**src/rtl/alu_pkg.sv**
```systemverilog
// rtl/alu_pkg.sv - shared constants and types for the ALU execute sequencer
package alu_pkg;

   localparam logic [31:0] ID_ADD   = 32'd1;
   localparam logic [31:0] ID_SUB   = 32'd2;
   localparam logic [31:0] ID_ADDU  = 32'd3;
   localparam logic [31:0] ID_SUBU  = 32'd4;
   localparam logic [31:0] ID_ADDI  = 32'd5;
   localparam logic [31:0] ID_ADDIU = 32'd6;
   localparam logic [31:0] ID_AND   = 32'd7;
   localparam logic [31:0] ID_OR    = 32'd8;
   localparam logic [31:0] ID_ANDI  = 32'd9;
   localparam logic [31:0] ID_ORI   = 32'd10;
   localparam logic [31:0] ID_SLL   = 32'd11;
   localparam logic [31:0] ID_SRL   = 32'd12;

   localparam int RS_LSB = 21;
   localparam int RT_LSB = 16;
   localparam int RD_LSB = 11;
   localparam int SH_LSB = 6;
   localparam int IMM_W  = 16;

   localparam logic [31:0] PC_STEP_DEFAULT = 32'd4;

   typedef enum logic [1:0] {IDLE, READ, EXEC, WB} state_e;
   typedef enum logic [1:0] {B_REG, B_SIMM, B_ZIMM, B_SHAMT} bsrc_e;
   typedef enum logic [1:0] {OVF_NONE, OVF_ADD, OVF_SUB} ovf_e;

endpackage

```
**src/rtl/alu_seq_decode.sv**
```systemverilog
// rtl/alu_seq_decode.sv - combinational decode of the instruction ID into datapath controls
module alu_seq_decode
   import alu_pkg::*;
(
   input  logic [31:0] instr_id_i,
   output logic        dest_rt_o,
   output bsrc_e       b_src_o,
   output logic        legal_o,
   output ovf_e        ovf_class_o,
   output logic        a_from_rt_o
);

   always_comb begin
      dest_rt_o   = 1'b0;
      b_src_o     = B_REG;
      legal_o     = 1'b1;
      ovf_class_o = OVF_NONE;
      a_from_rt_o = 1'b0;
      case (instr_id_i)
         ID_ADD:  ovf_class_o = OVF_ADD;
         ID_SUB:  ovf_class_o = OVF_SUB;
         ID_ADDU, ID_SUBU, ID_AND, ID_OR: ;
         ID_ADDI: begin
            dest_rt_o   = 1'b1;
            b_src_o     = B_SIMM;
            ovf_class_o = OVF_ADD;
         end
         ID_ADDIU: begin
            dest_rt_o = 1'b1;
            b_src_o   = B_SIMM;
         end
         ID_ANDI, ID_ORI: begin
            dest_rt_o = 1'b1;
            b_src_o   = B_ZIMM;
         end
         // shifts take their data operand from rt, amount from shamt
         ID_SLL, ID_SRL: begin
            b_src_o     = B_SHAMT;
            a_from_rt_o = 1'b1;
         end
         default: legal_o = 1'b0;
      endcase
   end

endmodule

```
**src/rtl/alu_sequencer.sv**
```systemverilog
// rtl/alu_sequencer.sv - four-state execute controller: read, execute, write-back, PC advance
module alu_sequencer
   import alu_pkg::*;
#(
   parameter int          DATA_W   = 32,
   parameter logic [31:0] PC_RESET = 32'h0000_0000,
   parameter logic [31:0] PC_STEP  = PC_STEP_DEFAULT
) (
   input  logic              clk,
   input  logic              reset,
   input  logic              instr_valid,
   output logic              instr_ready,
   input  logic [31:0]       ir,
   input  logic [31:0]       instr_ID,
   output logic [4:0]        rf_raddr_a,
   output logic [4:0]        rf_raddr_b,
   input  logic [DATA_W-1:0] rf_rdata_a,
   input  logic [DATA_W-1:0] rf_rdata_b,
   output logic [3:0]        alu_op,
   output logic [DATA_W-1:0] alu_a,
   output logic [DATA_W-1:0] alu_b,
   input  logic [DATA_W-1:0] alu_result,
   output logic              rf_we,
   output logic [4:0]        rf_waddr,
   output logic [DATA_W-1:0] rf_wdata,
   output logic [31:0]       pc,
   output logic              busy,
   output logic              done,
   output logic              illegal,
   output logic              overflow
);

   localparam int MSB = DATA_W - 1;

   state_e            state_q, state_d;
   logic [25:0]       ir_q, ir_d;
   logic [31:0]       id_q, id_d;
   logic [DATA_W-1:0] alu_a_q, alu_a_d, alu_b_q, alu_b_d, res_q, res_d;
   logic [3:0]        alu_op_q, alu_op_d;
   logic [4:0]        waddr_q, waddr_d;
   logic              ovf_q, ovf_d, legal_q, legal_d;
   logic [31:0]       pc_q, pc_d;

   logic              dest_rt, legal, a_from_rt, in_exec, ovf_now;
   bsrc_e             b_src;
   ovf_e              ovf_class;
   logic [4:0]        rs, rt, rd, shamt;
   logic [IMM_W-1:0]  imm;
   logic [DATA_W-1:0] b_sel;
   logic              unused_ir_hi;

   assign unused_ir_hi = ^ir[31:26];

   alu_seq_decode u_decode (
      .instr_id_i  (id_q),
      .dest_rt_o   (dest_rt),
      .b_src_o     (b_src),
      .legal_o     (legal),
      .ovf_class_o (ovf_class),
      .a_from_rt_o (a_from_rt)
   );

   assign rs    = ir_q[RS_LSB +: 5];
   assign rt    = ir_q[RT_LSB +: 5];
   assign rd    = ir_q[RD_LSB +: 5];
   assign shamt = ir_q[SH_LSB +: 5];
   assign imm   = ir_q[IMM_W-1:0];

   assign rf_raddr_a = a_from_rt ? rt : rs;
   assign rf_raddr_b = rt;

   always_comb begin
      b_sel = rf_rdata_b;
      case (b_src)
         B_SIMM:  b_sel = {{(DATA_W-IMM_W){imm[IMM_W-1]}}, imm};
         B_ZIMM:  b_sel = {{(DATA_W-IMM_W){1'b0}}, imm};
         B_SHAMT: b_sel = {{(DATA_W-5){1'b0}}, shamt};
         default: b_sel = rf_rdata_b;
      endcase
   end

   // Read data only arrives in EXEC, so operands pass through there and are held afterwards
   assign in_exec = (state_q == EXEC);
   assign alu_a   = in_exec ? rf_rdata_a : alu_a_q;
   assign alu_b   = in_exec ? b_sel : alu_b_q;
   assign alu_op  = in_exec ? id_q[3:0] : alu_op_q;

   always_comb begin
      ovf_now = 1'b0;
      case (ovf_class)
         OVF_ADD: ovf_now = (alu_a[MSB] == alu_b[MSB]) && (alu_result[MSB] != alu_a[MSB]);
         OVF_SUB: ovf_now = (alu_a[MSB] != alu_b[MSB]) && (alu_result[MSB] != alu_a[MSB]);
         default: ovf_now = 1'b0;
      endcase
   end

   always_comb begin
      state_d     = state_q;
      ir_d        = ir_q;
      id_d        = id_q;
      alu_a_d     = alu_a_q;
      alu_b_d     = alu_b_q;
      alu_op_d    = alu_op_q;
      res_d       = res_q;
      waddr_d     = waddr_q;
      ovf_d       = ovf_q;
      legal_d     = legal_q;
      pc_d        = pc_q;
      instr_ready = 1'b0;
      rf_we       = 1'b0;
      done        = 1'b0;
      illegal     = 1'b0;
      overflow    = 1'b0;
      case (state_q)
         IDLE: begin
            instr_ready = 1'b1;
            if (instr_valid) begin
               ir_d    = ir[25:0];
               id_d    = instr_ID;
               state_d = READ;
            end
         end
         READ: state_d = EXEC;
         EXEC: begin
            alu_a_d  = alu_a;
            alu_b_d  = alu_b;
            alu_op_d = alu_op;
            res_d    = alu_result;
            waddr_d  = dest_rt ? rt : rd;
            ovf_d    = ovf_now;
            legal_d  = legal;
            pc_d     = pc_q + PC_STEP;
            state_d  = WB;
         end
         WB: begin
            done     = 1'b1;
            illegal  = !legal_q;
            overflow = ovf_q;
            rf_we    = legal_q && !ovf_q && (waddr_q != 5'd0);
            state_d  = IDLE;
         end
         default: state_d = IDLE;
      endcase
   end

   always_ff @(posedge clk or negedge reset) begin
      if (!reset) begin
         state_q  <= IDLE;
         ir_q     <= '0;
         id_q     <= '0;
         alu_a_q  <= '0;
         alu_b_q  <= '0;
         alu_op_q <= '0;
         res_q    <= '0;
         waddr_q  <= '0;
         ovf_q    <= 1'b0;
         legal_q  <= 1'b0;
         pc_q     <= PC_RESET;
      end else begin
         state_q  <= state_d;
         ir_q     <= ir_d;
         id_q     <= id_d;
         alu_a_q  <= alu_a_d;
         alu_b_q  <= alu_b_d;
         alu_op_q <= alu_op_d;
         res_q    <= res_d;
         waddr_q  <= waddr_d;
         ovf_q    <= ovf_d;
         legal_q  <= legal_d;
         pc_q     <= pc_d;
      end
   end

   assign rf_waddr = waddr_q;
   assign rf_wdata = res_q;
   assign pc       = pc_q;
   assign busy     = (state_q != IDLE);

endmodule

```
**config.mk**
```make
export PLATFORM = ihp-sg13g2
export DESIGN_NAME = alu_sequencer
export DESIGN_NICKNAME = d
export VERILOG_FILES = /design/src/rtl/alu_pkg.sv /design/src/rtl/alu_seq_decode.sv /design/src/rtl/alu_sequencer.sv
export SDC_FILE = /design/constraint.sdc
export NUM_CORES = 1
export LEC_CHECK = 0
export BUFFER_PORTS_ARGS = -buffer_cell sg13g2_buf_4
export CAP_MARGIN = 25
export CORE_MARGIN = 20
export CORE_UTILIZATION = 50
export CTS_BUF_LIST = sg13g2_buf_8
export CTS_CLUSTER_DIAMETER = 150
export DETAILED_ROUTE_END_ITERATION = 16
export HOLD_SLACK_MARGIN = 0.12
export PLACE_DENSITY_LB_ADDON = 0.08
export SYNTH_ARGS = -nofsm -noshare
export SYNTH_HDL_FRONTEND = slang
export SYNTH_SLANG_ARGS = --single-unit
```
**constraint.sdc**
```tcl
create_clock -name clk -period 3 [get_ports clk]
set_input_delay 0.15 -clock clk [delete_from_list [all_inputs] [get_ports clk]]
set_output_delay 0.15 -clock clk [all_outputs]
set_load 0.005 [all_outputs]
```
**ihp-sg13g2_excerpts/config.mk**
```make
# Some lines of ihp-sg13g2/config.mk
# A value set with ?= is a default, which the design's own settings replace.
export DONT_USE_CELLS += \
sg13g2_lgcp_1 \
sg13g2_sighold \
sg13g2_slgcp_1 \
sg13g2_dfrbp_2
export CORE_MARGIN ?= 17.5
export PLACE_DENSITY ?= 0.65
export MIN_ROUTING_LAYER    ?= Metal2
export MAX_ROUTING_LAYER    ?= Metal5
```
**ihp-sg13g2_excerpts/tech.lef**
```lef
# Some lines of ihp-sg13g2/lef/sg13g2_tech.lef
LAYER Metal2
  TYPE ROUTING ;
  DIRECTION VERTICAL ;
  PITCH 0.48 ;
  WIDTH 0.20 ;
END Metal2
LAYER Metal3
  TYPE ROUTING ;
  DIRECTION HORIZONTAL ;
  PITCH 0.42 ;
  WIDTH 0.20 ;
END Metal3
LAYER Metal4
  TYPE ROUTING ;
  DIRECTION VERTICAL ;
  PITCH 0.48 ;
  WIDTH 0.20 ;
END Metal4
LAYER Metal5
  TYPE ROUTING ;
  DIRECTION HORIZONTAL ;
  PITCH 0.42 ;
  WIDTH 0.20 ;
END Metal5
# Some lines of ihp-sg13g2/lef/sg13g2_stdcell.lef
SITE CoreSite
  CLASS CORE ;
  SIZE 0.48 BY 3.78 ;
END CoreSite
```
**ihp-sg13g2_excerpts/setRC.tcl**
```tcl
# Some lines of ihp-sg13g2/setRC.tcl
# Resistance in kohm and capacitance in pF, per um of wire. Final timing uses extracted values instead.
set_layer_rc -layer Metal2 -resistance 2.53519E-03 -capacitance 1.69121E-04
set_layer_rc -layer Metal3 -resistance 1.54329E-03 -capacitance 1.82832E-04
set_layer_rc -layer Metal4 -resistance 6.31424E-04 -capacitance 1.66454E-04
set_layer_rc -layer Metal5 -resistance 6.84051E-04 -capacitance 8.57431E-05
set_wire_rc -signal -resistance 2.07259E-03 -capacitance 1.73072E-04
set_wire_rc -clock -resistance 2.48603E-03 -capacitance 1.44812E-04
```
**ihp-sg13g2_excerpts/cells.lib**
```liberty
/* An excerpt, not the whole library; the values are those that the flow read. It holds, for a
   selection of cell families, the type with the most total area after synthesis (run 1). Some cells
   of the worst setup path after layout (run 1) are included. Some of that path's arcs have their
   delay table, in full. Further tables are examples, with their first few index points only.
   Everything else is left out. */
/* ihp-sg13g2/lib/sg13g2_stdcell_typ_1p20V_25C.lib */
library (sg13g2_stdcell_typ_1p20V_25C) {
  delay_model : table_lookup;
  capacitive_load_unit (1,pf);
  leakage_power_unit : "1pW";
  time_unit : "1ns";
  voltage_unit : "1V";
  nom_temperature : 25;
  nom_voltage : 1.2;
  operating_conditions (sg13g2_stdcell_typ_1p20V_25C) {
    process : 1;
    temperature : 25;
    voltage : 1.2;
  }
  power_lut_template (POWER_7x7ds1) {
    variable_1 : input_transition_time;
    variable_2 : total_output_net_capacitance;
  }
  lu_table_template (TIMING_DELAY_7x7ds1) {
    variable_1 : input_net_transition;
    variable_2 : total_output_net_capacitance;
  }
  power_lut_template (passive_POWER_7x1ds1) {
    variable_1 : input_transition_time;
  }
  cell (sg13g2_a22oi_1) {
    area : 10.8486;
    cell_leakage_power : 138.865;
    pin (Y) {
      direction : "output";
      function : "!((A1*A2)+(B1*B2))";
    }
    pin (A1) {
      direction : "input";
      capacitance : 0.00310361;
    }
    pin (A2) {
      direction : "input";
      capacitance : 0.00309569;
    }
    pin (B1) {
      direction : "input";
      capacitance : 0.00303787;
    }
    pin (B2) {
      direction : "input";
      capacitance : 0.00301539;
    }
  }
  cell (sg13g2_buf_1) {
    area : 7.2576;
    pin (X) {
      direction : "output";
      function : "A";
      timing () {
        related_pin : "A";
        timing_sense : positive_unate;
        timing_type : combinational;
        cell_fall (TIMING_DELAY_7x7ds1) {
          index_1 ("0.0186, 0.0966, 0.174, 0.3294, 0.6408, 1.263, 2.5074");
          index_2 ("0.001, 0.0234, 0.039, 0.0648, 0.108, 0.18, 0.3");
          values ( \
            "0.0526983, 0.107891, 0.142774, 0.200168, 0.296146, 0.455843, 0.722237", \
            "0.0854813, 0.142136, 0.177085, 0.234525, 0.330515, 0.491617, 0.756459", \
            "0.105421, 0.163464, 0.198522, 0.256115, 0.352066, 0.511884, 0.778005", \
            "0.132725, 0.194589, 0.229552, 0.287209, 0.383192, 0.54323, 0.809102", \
            "0.16867, 0.237272, 0.27227, 0.32979, 0.425438, 0.585066, 0.851331", \
            "0.212305, 0.292907, 0.329177, 0.387075, 0.482603, 0.641712, 0.908017", \
            "0.262584, 0.362418, 0.402889, 0.463657, 0.559591, 0.719389, 0.985341" \
          );
        }
      }
    }
    pin (A) {
      direction : "input";
      capacitance : 0.00226339;
    }
  }
  cell (sg13g2_dfrbpq_1) {
    area : 48.9888;
    cell_leakage_power : 510.516;
    pin (Q) {
      direction : "output";
      function : "IQ";
    }
    pin (CLK) {
      direction : "input";
      capacitance : 0.00276968;
      internal_power () {
        rise_power (passive_POWER_7x1ds1) {
          index_1 ("0.0186, 0.0966");
          values ( \
            "0.0110468, 0.0106605" \
          );
        }
      }
    }
    pin (D) {
      direction : "input";
      capacitance : 0.00141962;
    }
    pin (RESET_B) {
      direction : "input";
      capacitance : 0.00508666;
    }
    ff (IQ,IQN) {
      clear : "RESET_B'";
      clocked_on : "CLK";
      next_state : "D";
    }
  }
  cell (sg13g2_mux2_1) {
    area : 18.144;
    cell_leakage_power : 246.339;
    pin (X) {
      direction : "output";
      function : "(!S*A0)+(S*A1)";
      internal_power () {
        related_pin : "S";
        rise_power (POWER_7x7ds1) {
          index_1 ("0.0186, 0.0966");
          index_2 ("0.001, 0.0234, 0.039");
          values ( \
            "0.00907677, 0.00945737, 0.00948487", \
            "0.00898543, 0.00934673, 0.00940513" \
          );
        }
      }
    }
    pin (A0) {
      direction : "input";
      capacitance : 0.00278055;
    }
    pin (A1) {
      direction : "input";
      capacitance : 0.00288461;
    }
    pin (S) {
      direction : "input";
      capacitance : 0.00505031;
    }
  }
  cell (sg13g2_nor2_1) {
    area : 7.2576;
    pin (Y) {
      direction : "output";
      function : "!(A+B)";
      timing () {
        related_pin : "A";
        timing_sense : negative_unate;
        timing_type : combinational;
        cell_fall (TIMING_DELAY_7x7ds1) {
          index_1 ("0.0186, 0.0966, 0.174, 0.3294, 0.6408, 1.263, 2.5074");
          index_2 ("0.001, 0.0234, 0.039, 0.0648, 0.108, 0.18, 0.3");
          values ( \
            "0.025147, 0.0766595, 0.111257, 0.168277, 0.263659, 0.422567, 0.687349", \
            "0.0514367, 0.123247, 0.160424, 0.218452, 0.313842, 0.472716, 0.7375", \
            "0.0665129, 0.158645, 0.202051, 0.265063, 0.362905, 0.521918, 0.786488", \
            "0.0866908, 0.21205, 0.267323, 0.343777, 0.45335, 0.618683, 0.883989", \
            "0.113926, 0.290583, 0.365769, 0.466, 0.602317, 0.793894, 1.07699", \
            "0.148626, 0.400171, 0.507214, 0.64446, 0.829718, 1.07396, 1.41199", \
            "0.191444, 0.541828, 0.697173, 0.897456, 1.15292, 1.49153, 1.93182" \
          );
        }
      }
    }
    pin (A) {
      direction : "input";
      capacitance : 0.00304068;
    }
    pin (B) {
      direction : "input";
      capacitance : 0.00291906;
    }
  }
}
```
* After elaboration in Yosys (flattened, before gate mapping) *
Index checks and enable logic that the tools add are counted.

word-level totals
  flip-flop bits (word level) = 199
  bits in latches = 0
  bits in writable memories = 0
  ROM bits = 0
  input bits = 163
  output and inout bits = 153
  logic and storage cells = 71
  memories = 0

operators by class
  $add $sub $neg = 1
  $mul = 0
  divide/modulo/power cells = 0
  magnitude comparators = 0
  equal/unequal tests = 24
  shift operators = 0
  muxes and demuxes = 19
  bitwise logic cells = 0
  reduce and logical (&&, ||, !) cells = 16

operator list
  kind                   number
  $eq 32x4->1 const B    5
  $eq 32x3->1 const B    4
  $pmux 32 s3            1
  $eq 32x2->1 const B    2
  $mux 32                2
  $add 32x3->32 const B  1
  $eq 32x1->1 const B    1
  $reduce_or 12->1       1
  $eq 2x2->1 const B     5
  $mux 5                 2
  $mux 1                 8
  $pmux 2 s4             1
  $reduce_or 2->1        4
  $eq 2x1->1 const B     3
  $pmux 2 s3             1
  $reduce_bool 5->1      1
  $logic_and 1x1->1      4
  $mux 4                 1
  $pmux 2 s2             1
  $reduce_or 4->1        1
  $logic_not 1->1        2
  $logic_not 2->1        1
  $mux 2                 1
  $ne 1x1->1             2
  other kinds (5)        5

* Longest topological paths before layout *
Gate-level depths: netlist (run 1).

  word-level depth = 9
  gate-level depth with buffers = 8
  gate-level depth less buffers = 6

* Modules after synthesis *
From an unflattened synthesis (run 1), not the netlist that was laid out.

second synthesis, totals
  cells, all modules = 748
  area, all modules = 16,367.4 µm²

modules (own cells, without submodules)
  module          instances  cells each  area each (µm²)  sequential area each (µm²)
  alu_sequencer   1          714         15,933.8         9,650.8
  alu_seq_decode  1          34          433.6            0.0

* Worst setup path after synthesis (run 1) *
No wires, ideal clock.

  path type = register to register
  start point = register state_q[0]
  end point = register pc_q[31] (netlist: pc[31])
  library setup time = 0.123 ns
  arrival time = 1.247 ns
  data required time = 2.877 ns
  slack = 1.630 ns
  cell stages (with the launch flop) = 9
  path buffers = 2
  period minus slack after synthesis = 1.370 ns
  path through = dfrbpq_1 -> nand2b_1 -> buf_4 -> nor4_2 -> nand4_1 -> buf_4 -> nor4_2 -> and4_1 -> xor2_1

on the way
  word-level cells in the longest chain between the ends = 1

ends and longest elaborated chain
  what                      line                  source
  start: declaration        alu_sequencer.sv:35   state_e state_q, state_d;
  start signal: assignment  alu_sequencer.sv:160  state_q <= state_d;
  $eq 2x2->1                alu_sequencer.sv:114  case (state_q)
  end signal: assignment    alu_sequencer.sv:170  pc_q <= pc_d;
  end: declaration          alu_sequencer.sv:42   logic [31:0] pc_q, pc_d;

No other way between the ends.
A chain may end at the register's enable or synchronous reset.

* Final worst setup path (run 1) *
  start point = register id_q[13]
  end point = output alu_b[22]

on the way
  word-level cells in the longest chain between the ends = 6
  elaborated cells between the ends (all ways) = 15
  those cells by class = eq/ne (9); mux (3); reduce/logical (3)

ends and longest elaborated chain
  what                                        line                  source
  start: declaration                          alu_sequencer.sv:37   logic [31:0] id_q, id_d;
  start signal: assignment                    alu_sequencer.sv:162  id_q <= id_d;
  $eq 32x3->1 or $eq 32x4->1 (tied branches)  alu_seq_decode.sv:19  case (instr_id_i)
  $reduce_or 2->1, on equally long branches   --
  $pmux 2 s3 *                                alu_seq_decode.sv:19
  $eq 2x2->1 or $eq 2x1->1 (tied branches)    alu_sequencer.sv:74   case (b_src)
  $pmux 32 s3 *                               alu_sequencer.sv:74
  $mux 32 *                                   alu_sequencer.sv:85   assign alu_b = in_exec ? b_sel : alu_b_q;
  end: declaration                            alu_sequencer.sv:21   output logic [DATA_W-1:0] alu_b,

Every way passes the cells marked *; elsewhere a longest branch is shown, timed or not.

* Cells and area after synthesis (run 1), for the excerpt's cell types *
instances and area
  library cell                   number  total area (µm²)
  dfrbpq_1                       197     9,650.8
  mux2_1                         176     3,193.3
  a22oi_1                        58      629.2
  buf_1                          46      333.8
  nor2_1                         8       58.1
  types not in the excerpt (22)  212     2,041.2
  total                          697     15,906.5

* Worst setup path after layout (run 1), arc by arc *
Extracted parasitics: loads include the wires, and delays are computed at the effective capacitance, not at the whole load.

start of the path
  path type = register to output
  launch clock arrival = 0.2994 ns

arc by arc
  library cell  timing arc  transitions   wire delay to the input (ns)  slew at the input (ns)  load (pF)  cell delay (ns)
  dfrbpq_1      CLK to Q    rise to fall  0.0000                        0.0264                  0.0094     0.1786
  nor4_1        A to Y      fall to rise  0.0000                        0.0375                  0.0101     0.2303
  nand4_1       B to Y      rise to fall  0.0002                        0.2203                  0.0394     0.4563
  nor4_2        C to Y      fall to rise  0.0012                        0.4536                  0.0036     0.1854
  buf_1         A to X      rise to rise  0.0000                        0.1453                  0.0526     0.2433
  nor2_1        A to Y      rise to fall  0.0006                        0.2191                  0.0412     0.2265
  buf_1         A to X      fall to fall  0.0005                        0.1675                  0.0278     0.1713
  buf_1         A to X      fall to fall  0.0004                        0.0932                  0.0169     0.1240
  buf_1         A to X      fall to fall  0.0002                        0.0615                  0.0334     0.1488
  nand2_1       B to Y      fall to rise  0.0004                        0.1090                  0.0118     0.0952
  a22oi_1       B2 to Y     rise to fall  0.0002                        0.0737                  0.0063     0.0776
  buf_4         A to X      fall to fall  0.0001                        0.1103                  0.0101     0.1106

end of the path
  arrival time = 2.5511 ns
  data required time = 2.8500 ns
  slack = 0.2989 ns

==> metrics.md, run 1 <==
| Metric | Value |
|---|---|
| Status | complete, but fails checks |
| Failing checks | max-fanout violations |
| Sink Count | 197 |
| Metal3 routed WL | 18,100 um |
| Vias in the first global route | 8,167 |
| Metal2 wire length | 22,200 um |
| Dpl ws | 0.651 ns |
| Vias per cell | 5.94 |
| Post-cts gate resize count | 0 |
| Max-fanout violation count | 1 |
| Max-cap violations | 0 |
| CP Max Fanout | 8 |
| Crit path launch | id_q[13] |
| Post-Layout Cell Count | 1,253 |
| Hold EP | pc[31] |
| Clock transition at path regs | 0.03 ns |
| IO Port Bufs | 307 |
| Drt drc | 0 |
| Hold Path Cell Cnt | 1 |
| Worst reg2reg path startpoint | id_q[13] |
| Fin crit period | 2.70 ns |
| Synth Instances | 697 |
| Reg2Reg Depth | 10 |
| Leading cell type in the layout, fill and taps excluded | buf_4 |
| Synthesis Warnings | 1 |
| Core ar. | 31,000 um^2 |
| Gp weighted congestion | 0.619 |
| Unrepaired setup endpoints after global routing | no |
| Commonest cells after routing, fill and taps aside | buf_4 (307), dfrbpq_1 (197), mux2_1 (176), dlygate4sd3_1 (156), buf_1 (89) |
| Syn Area/Cell | 22.8 um^2 |
| Antenna violations before repair | 0 |
| P_leak | 695 nW |
| Diode count | 0 |
| # Post-CTS Setup Buffers | 0 |
| Per-cell routed wire length | 33.3 um |
| Pins Over Slew Limit | 0 |
| Fin Setup TNS | 0 ns |
| Congestion Overflow GR | 0 |
| Cell at the root of the clock tree | buf_8 |
| Slew Limit Headroom | 80.3% |
| Die Wd | 218 um |
| Hold Startpoint | pc[31] |
| Tapcells | 0 |
| Placed cells | 1,043 |
| Fmax | 0.370 GHz |
| Area Growth Syn to Fin | 53.1% |
| CTS H-tree depth | 5 |
| Routed wl Metal4 | 1400 um |
| Flop2flop setup slack | 0.75 ns |
| Power Dens Cells | 465 nW/um^2 |
| Part of the cycle the worst path needs | 90.0% |
| Share of layout cells above drive strength 1 | 29.0% |
| Die area | 47,700 um^2 |
| # IOs | 316 |
| Final #Nets | 1,413 |
| Worst Path Required | 2.85 ns |
| TritonCTS Buffers | 49 |
| Largest net degree at the start of global routing | 17 |
| Synth Cell Area | 15,900 um^2 |
| Slew @ Worst Pin | 0.493 ns |
| Fin util | 78.7% |
| Initial Utilization | 51.4% |
| Placed Area | 20,600 um^2 |
| Synth unique cells | 27 |
| Chip height | 218 um |
| DRT Wirelength | 41,700 um |
| Yosys reg bits | 197 |
| Critical Path Start Type | flop |
| DRT iter0 DRCs | 360 |
| Critical path class | flop to output pin |
| Worst-Skew Late Latency | 0.31 ns |
| Total Power | 11.3 mW |
| WP data arrival | 2.55 ns |
| Pre-antenna DRT Iters | 5 |
| CP endpoint kind | output pin |
| Final Hold Fails | 0 |
| Fillers | 1,039 |
| DRT antenna net count | 0 |
| Maximum VDD drop | 4.54 mV |
| CTS tree | done |
| Final worst slack | 0.299 ns |
| Tot GR Track Use | 11.4% |
| HPWL Detailed | 30,300 um |
| Min-delay worst type | flop to flop |
| Design Area, Final | 24,400 um^2 |
| Maximum buffer depth of the clock tree | 3 |
| Routed vias | 7,440 |
| Min Hold Slack | 0.282 ns |
| RR Endpoint | alu_b_q[23] |
| Final setup vio count | 0 |
| Sequential area share after synthesis | 60.7% |
| First-pass GRT wire length | 62,200 um |
| Clk_skew | 0.00779 ns |
| Row Count | 46 |
flip-flops by register name, summed over array words and instances, names as in the netlist, 4 cells and up:
name and cells:
alu_b_q 32, id_q 32, alu_a_q 32, ir_q 26, alu_op_q 4, pc 30, rf_waddr 5, rf_wdata 32
report_power, final:
group          switching [mW]  internal (mW)
clock                   0.731           1.20
sequential              0.441           5.14
combinational            1.49           2.32
cells in the mapped netlist, drive strengths merged:
library cell / count / area share (%)
buf: 53 / 2.6
nand4: 5 / 0.34
xnor2: 19 / 1.7
or3: 2 / 0.16
or2: 1 / 0.057
and4: 4 / 0.37
nor3: 8 / 0.55
a21oi: 7 / 0.40
o21ai: 28 / 1.6
tielo: 1 / 0.046
xor2: 14 / 1.3
nor4: 16 / 1.3
nor2b: 5 / 0.29
and2: 2 / 0.11
a22oi: 58 / 4.0
inv: 28 / 0.96
nor2: 8 / 0.37
nand3: 10 / 0.57
nand2b: 6 / 0.34
mux2: 176 / 20
and3: 1 / 0.080
nand2: 48 / 2.2
dfrbpq: 197 / 61
worst max-delay path by stage:
stage / endpoint / slack, ns
after global routing: alu_b[22] / 0.08
after detailed placement: alu_b[23] / 0.65
after CTS: alu_b[23] / 0.31
final: alu_b[22] / 0.30
after global placement: alu_b[21] / 0.71
after floorplan: pc[31] / 1.63
critical path, stage by stage, from the launching register on:
cell      delay (ns)
dfrbpq_1        0.18
nor4_1          0.23
nand4_1         0.46
nor4_2          0.19
buf_1           0.24
nor2_1          0.23
buf_1           0.17
buf_1           0.12
buf_1           0.15
nand2_1         0.10
a22oi_1         0.08
buf_4           0.11
layout make-up:
type / count / area [um^2] / area share, %
Multi-Input combinational cell: 418 / 5690 / 23.4
Sequential cell: 197 / 9650 / 39.6
Timing Repair Buffer: 554 / 7670 / 31.5
Tie cell: 2 / 14.5 / 0.0596
Inverter: 28 / 152 / 0.626
Clock buffer: 49 / 1160 / 4.74
Clock inverter: 5 / 27.2 / 0.112
metal layers:
layer	global-route usage (%)	share of wire, %	vias to the layer above
Metal3	17.5	44	194
Metal1	-	-	3745
Metal5	0	0	-
Metal2	29.0	53	3501
Metal4	0.646	3.4	0
logic make-up after synthesis:
logic type	after synthesis	share of synthesized area, %
and+or+nand+nor	116	6.72
AOI/OAI and AO/OA	93	5.95
buffers and inverters	81	3.52
DFF	197	60.7
other	1	0.0456
muxes	176	20.1
xor gates and xnor gates	33	3.01
repair_timing:
item                                    in CTS  in global routing
endpoints found under the hold margin      156                  0
hold buffers                               156                  0
endpoints found under the setup margin       0                  0
Note: power is estimated with default switching activity, not from simulation.
==> run 2, diff against run 1 <==
--- a/config.mk
+++ b/config.mk
@@ -14,6 +14,7 @@
 export DETAILED_ROUTE_END_ITERATION = 16
 export HOLD_SLACK_MARGIN = 0.12
 export PLACE_DENSITY_LB_ADDON = 0.08
+export REMOVE_ABC_BUFFERS = 1
 export SYNTH_ARGS = -nofsm -noshare
 export SYNTH_HDL_FRONTEND = slang
 export SYNTH_SLANG_ARGS = --single-unit
==> run 2 against run 1 <==
  * The flow still finishes with violations (max-fanout violations)
  * Flip-flop and latch count did not move
  * Non-clock buffer count fell by 4
  * Final cell count fell by 0.32%
  * Largest cell class unchanged
  * Sequential power barely moved
  * Hold slack got worse by 0.052 ns
  * Worst setup slack improved by 0.014 ns
  * Core utilization fell by 0.12 points
  * Via count rose by 0.73%
  * Combinational power barely moved
==> metrics.md, run 2 (synthesized netlist as in run 1, its figures left out) <==
| Metric | Value |
|---|---|
| CTS tree | done (unchanged) |
| Final Hold Fails | 0 (unchanged) |
| Min-delay worst type | input pin to async pin (was flop to flop) |
| First-pass GRT wire length | 64,300 um (was 62,200 um) |
| Commonest cells after routing, fill and taps aside | buf_4 (307), dfrbpq_1 (197), mux2_1 (176), dlygate4sd3_1 (155), buf_1 (86) (was buf_4 (307), dfrbpq_1 (197), mux2_1 (176), dlygate4sd3_1 (156), buf_1 (89)) |
| Maximum buffer depth of the clock tree | 3 (unchanged) |
| Final #Nets | 1,409 (was 1,413) |
| Unrepaired setup endpoints after global routing | no (unchanged) |
| Pre-antenna DRT Iters | 4 (was 5) |
| Largest net degree at the start of global routing | 17 (unchanged) |
| Die area | 47,700 um^2 (unchanged) |
| Tapcells | 0 (unchanged) |
| Critical Path Start Type | flop (unchanged) |
| Sink Count | 197 (unchanged) |
| Slew @ Worst Pin | 0.480 ns (was 0.493 ns) |
| Hold-fix buffers at CTS | 155 (was 156) |
| # Post-CTS Setup Buffers | 0 (unchanged) |
| Critical path class | flop to output pin (unchanged) |
| IO Port Bufs | 307 (unchanged) |
| Chip height | 218 um (unchanged) |
| Pins Over Slew Limit | 0 (unchanged) |
| NetSw | 2.70 mW (was 2.66 mW) |
| Diode count | 0 (unchanged) |
| Vias per cell | 6.00 (was 5.94) |
| CTS H-tree depth | 5 (unchanged) |
| CP endpoint kind | output pin (unchanged) |
| Drt drc | 0 (unchanged) |
| DRT antenna net count | 0 (unchanged) |
| Area Growth Syn to Fin | 52.9% (was 53.1%) |
| Fillers | 1,046 (was 1,039) |
| Tot GR Track Use | 11.9% (was 11.4%) |
| Fin Setup TNS | 0 ns (unchanged) |
| Clk_skew | 0.00688 ns (was 0.00779 ns) |
| Part of the cycle the worst path needs | 89.6% (was 90.0%) |
| Sequential share of power | 49.2% (was 49.3%) |
| Antenna violations before repair | 0 (unchanged) |
| Final setup vio count | 0 (unchanged) |
| Congestion Overflow GR | 0 (unchanged) |
| Power Internal | 8.65 mW (was 8.66 mW) |
| Clock transition at path regs | 0.03 ns (about the same) |
| Share of layout cells above drive strength 1 | 29.1% (was 29.0%) |
| DRT iter0 DRCs | 328 (was 360) |
| Slew Limit Headroom | 80.9% (was 80.3%) |
| Row Count | 46 (unchanged) |
| Fin crit period | 2.69 ns (was 2.70 ns) |
| Routed vias | 7,494 (was 7,440) |
| CP Max Fanout | 8 (unchanged) |
| Power share of the clock group | 17.1% (about the same) |
| Worst-Skew Late Latency | 0.31 ns (about the same) |
| DRT Wirelength | 43,300 um (was 41,700 um) |
| Power Dens Cells | 467 nW/um^2 (was 465 nW/um^2) |
| Initial Utilization | 51.4% (unchanged) |
| Status | complete, but fails checks (unchanged) |
| Leading cell type in the layout, fill and taps excluded | buf_4 (unchanged) |
| Worst Path Required | 2.85 ns (about the same) |
| HPWL Detailed | 30,300 um (about the same) |
| Placed Area | 20,600 um^2 (about the same) |
| Failing checks | max-fanout violations (unchanged) |
| Max-fanout violation count | 1 (unchanged) |
| P_leak | 695 nW (about the same) |
| Combinational power share | 33.6% (about the same) |
| Area of the multi-input gates | 5690 um^2 (unchanged) |
| Maximum VDD drop | 6.09 mV (was 4.54 mV) |
| Core ar. | 31,000 um^2 (unchanged) |
| Cell at the root of the clock tree | buf_8 (unchanged) |
| Design Area, Final | 24,300 um^2 (was 24,400 um^2) |
| Per-cell routed wire length | 34.6 um (was 33.3 um) |
| Die Wd | 218 um (unchanged) |
| Flop2flop setup slack | 0.80 ns (was 0.75 ns) |
| Post-cts gate resize count | 0 (unchanged) |
| WP data arrival | 2.54 ns (was 2.55 ns) |
| Fmax | 0.372 GHz (was 0.370 GHz) |
| Sw Ratio | 23.8% (was 23.5%) |
| Max-cap violations | 0 (unchanged) |
| Vias in the first global route | 8,206 (was 8,167) |
| TritonCTS Buffers | 49 (unchanged) |
| Gp weighted congestion | 0.601 (was 0.619) |
| Storage element area | 9650 um^2 (unchanged) |
| # IOs | 316 (unchanged) |
## run 2: cell types whose count changed in the layout (fill, tap and decap cells not counted), sizes merged
cell | previous run | this run
buf | 447 | 444
dlygate4sd3 | 156 | 155
## run 2: per-layer routing
metal,wire [um],share of wire (%),GRT usage (%),up-vias
Metal1,-,-,-,3744
Metal2,23500,54,30.8,3578
Metal3,18300,42,17.7,172
Metal4,1400,3.2,0.720,0
Metal5,0,0,0,-
## run 2: power groups by stage
| stage | clock [mW] | sequential (mW) | combinational [mW] |
|---|---|---|---|
| 2_1_floorplan | 0 | 5.46 | 2.30 |
| 4_1_cts | 1.95 | 5.57 | 3.77 |
| 3_3_place_gp | 0 | 5.54 | 3.52 |
| 6_report | 1.94 | 5.59 | 3.82 |
| 3_5_place_dp | 0 | 5.60 | 3.61 |
| 5_1_grt | 2.07 | 5.67 | 4.10 |
## run 2: critical path, stage by stage, from the launching register on
cell      delay [ns]
dfrbpq_1        0.18
nor4_1          0.21
nand4_1         0.38
nor4_2          0.43
nor2_1          0.24
buf_1           0.20
buf_1           0.19
a22oi_1         0.17
o21ai_1         0.12
buf_4           0.10
## run 2: path summary, 6_finish.rpt
check                            start          end  cells after the start
max                            id_q[5]     alu_b[5]                      9
min                              reset   alu_b_q[8]                      2
max reg2reg                    id_q[5]   alu_b_q[5]                      8
min reg2reg                alu_op_q[3]  alu_op_q[3]                      2
max in group asynchronous        reset     id_q[14]                      5
min in group clk           alu_op_q[3]  alu_op_q[3]                      2
## run 2: cell type report
| type | count | share of cell area (%) |
|---|---|---|
| flip-flops and latches | 197 | 39.7 |
| repair buffers | 550 | 31.4 |
| multi-input cells | 418 | 23.4 |
| clock buffers | 49 | 4.75 |
| inverters | 28 | 0.627 |
| clock inverters | 5 | 0.112 |
| tie cells | 2 | 0.0597 |
## run 2: through the flow
stage / utilization, % / power [mW] / setup WS, ns / cells / hold slack, ns
2_1_floorplan: - / 7.75 / -1.30 / 645 / 0.247
3_3_place_gp: 66.5 / 9.06 / 0.732 / 1040 / 0.273
3_5_place_dp: 66.5 / 9.20 / 0.679 / 1040 / 0.278
4_1_cts: 78.5 / 11.3 / 0.329 / 1249 / 0.215
5_1_grt: 78.5 / 11.8 / 0.0807 / 1249 / 0.218
6_report: 78.5 / 11.4 / 0.313 / 1249 / 0.231
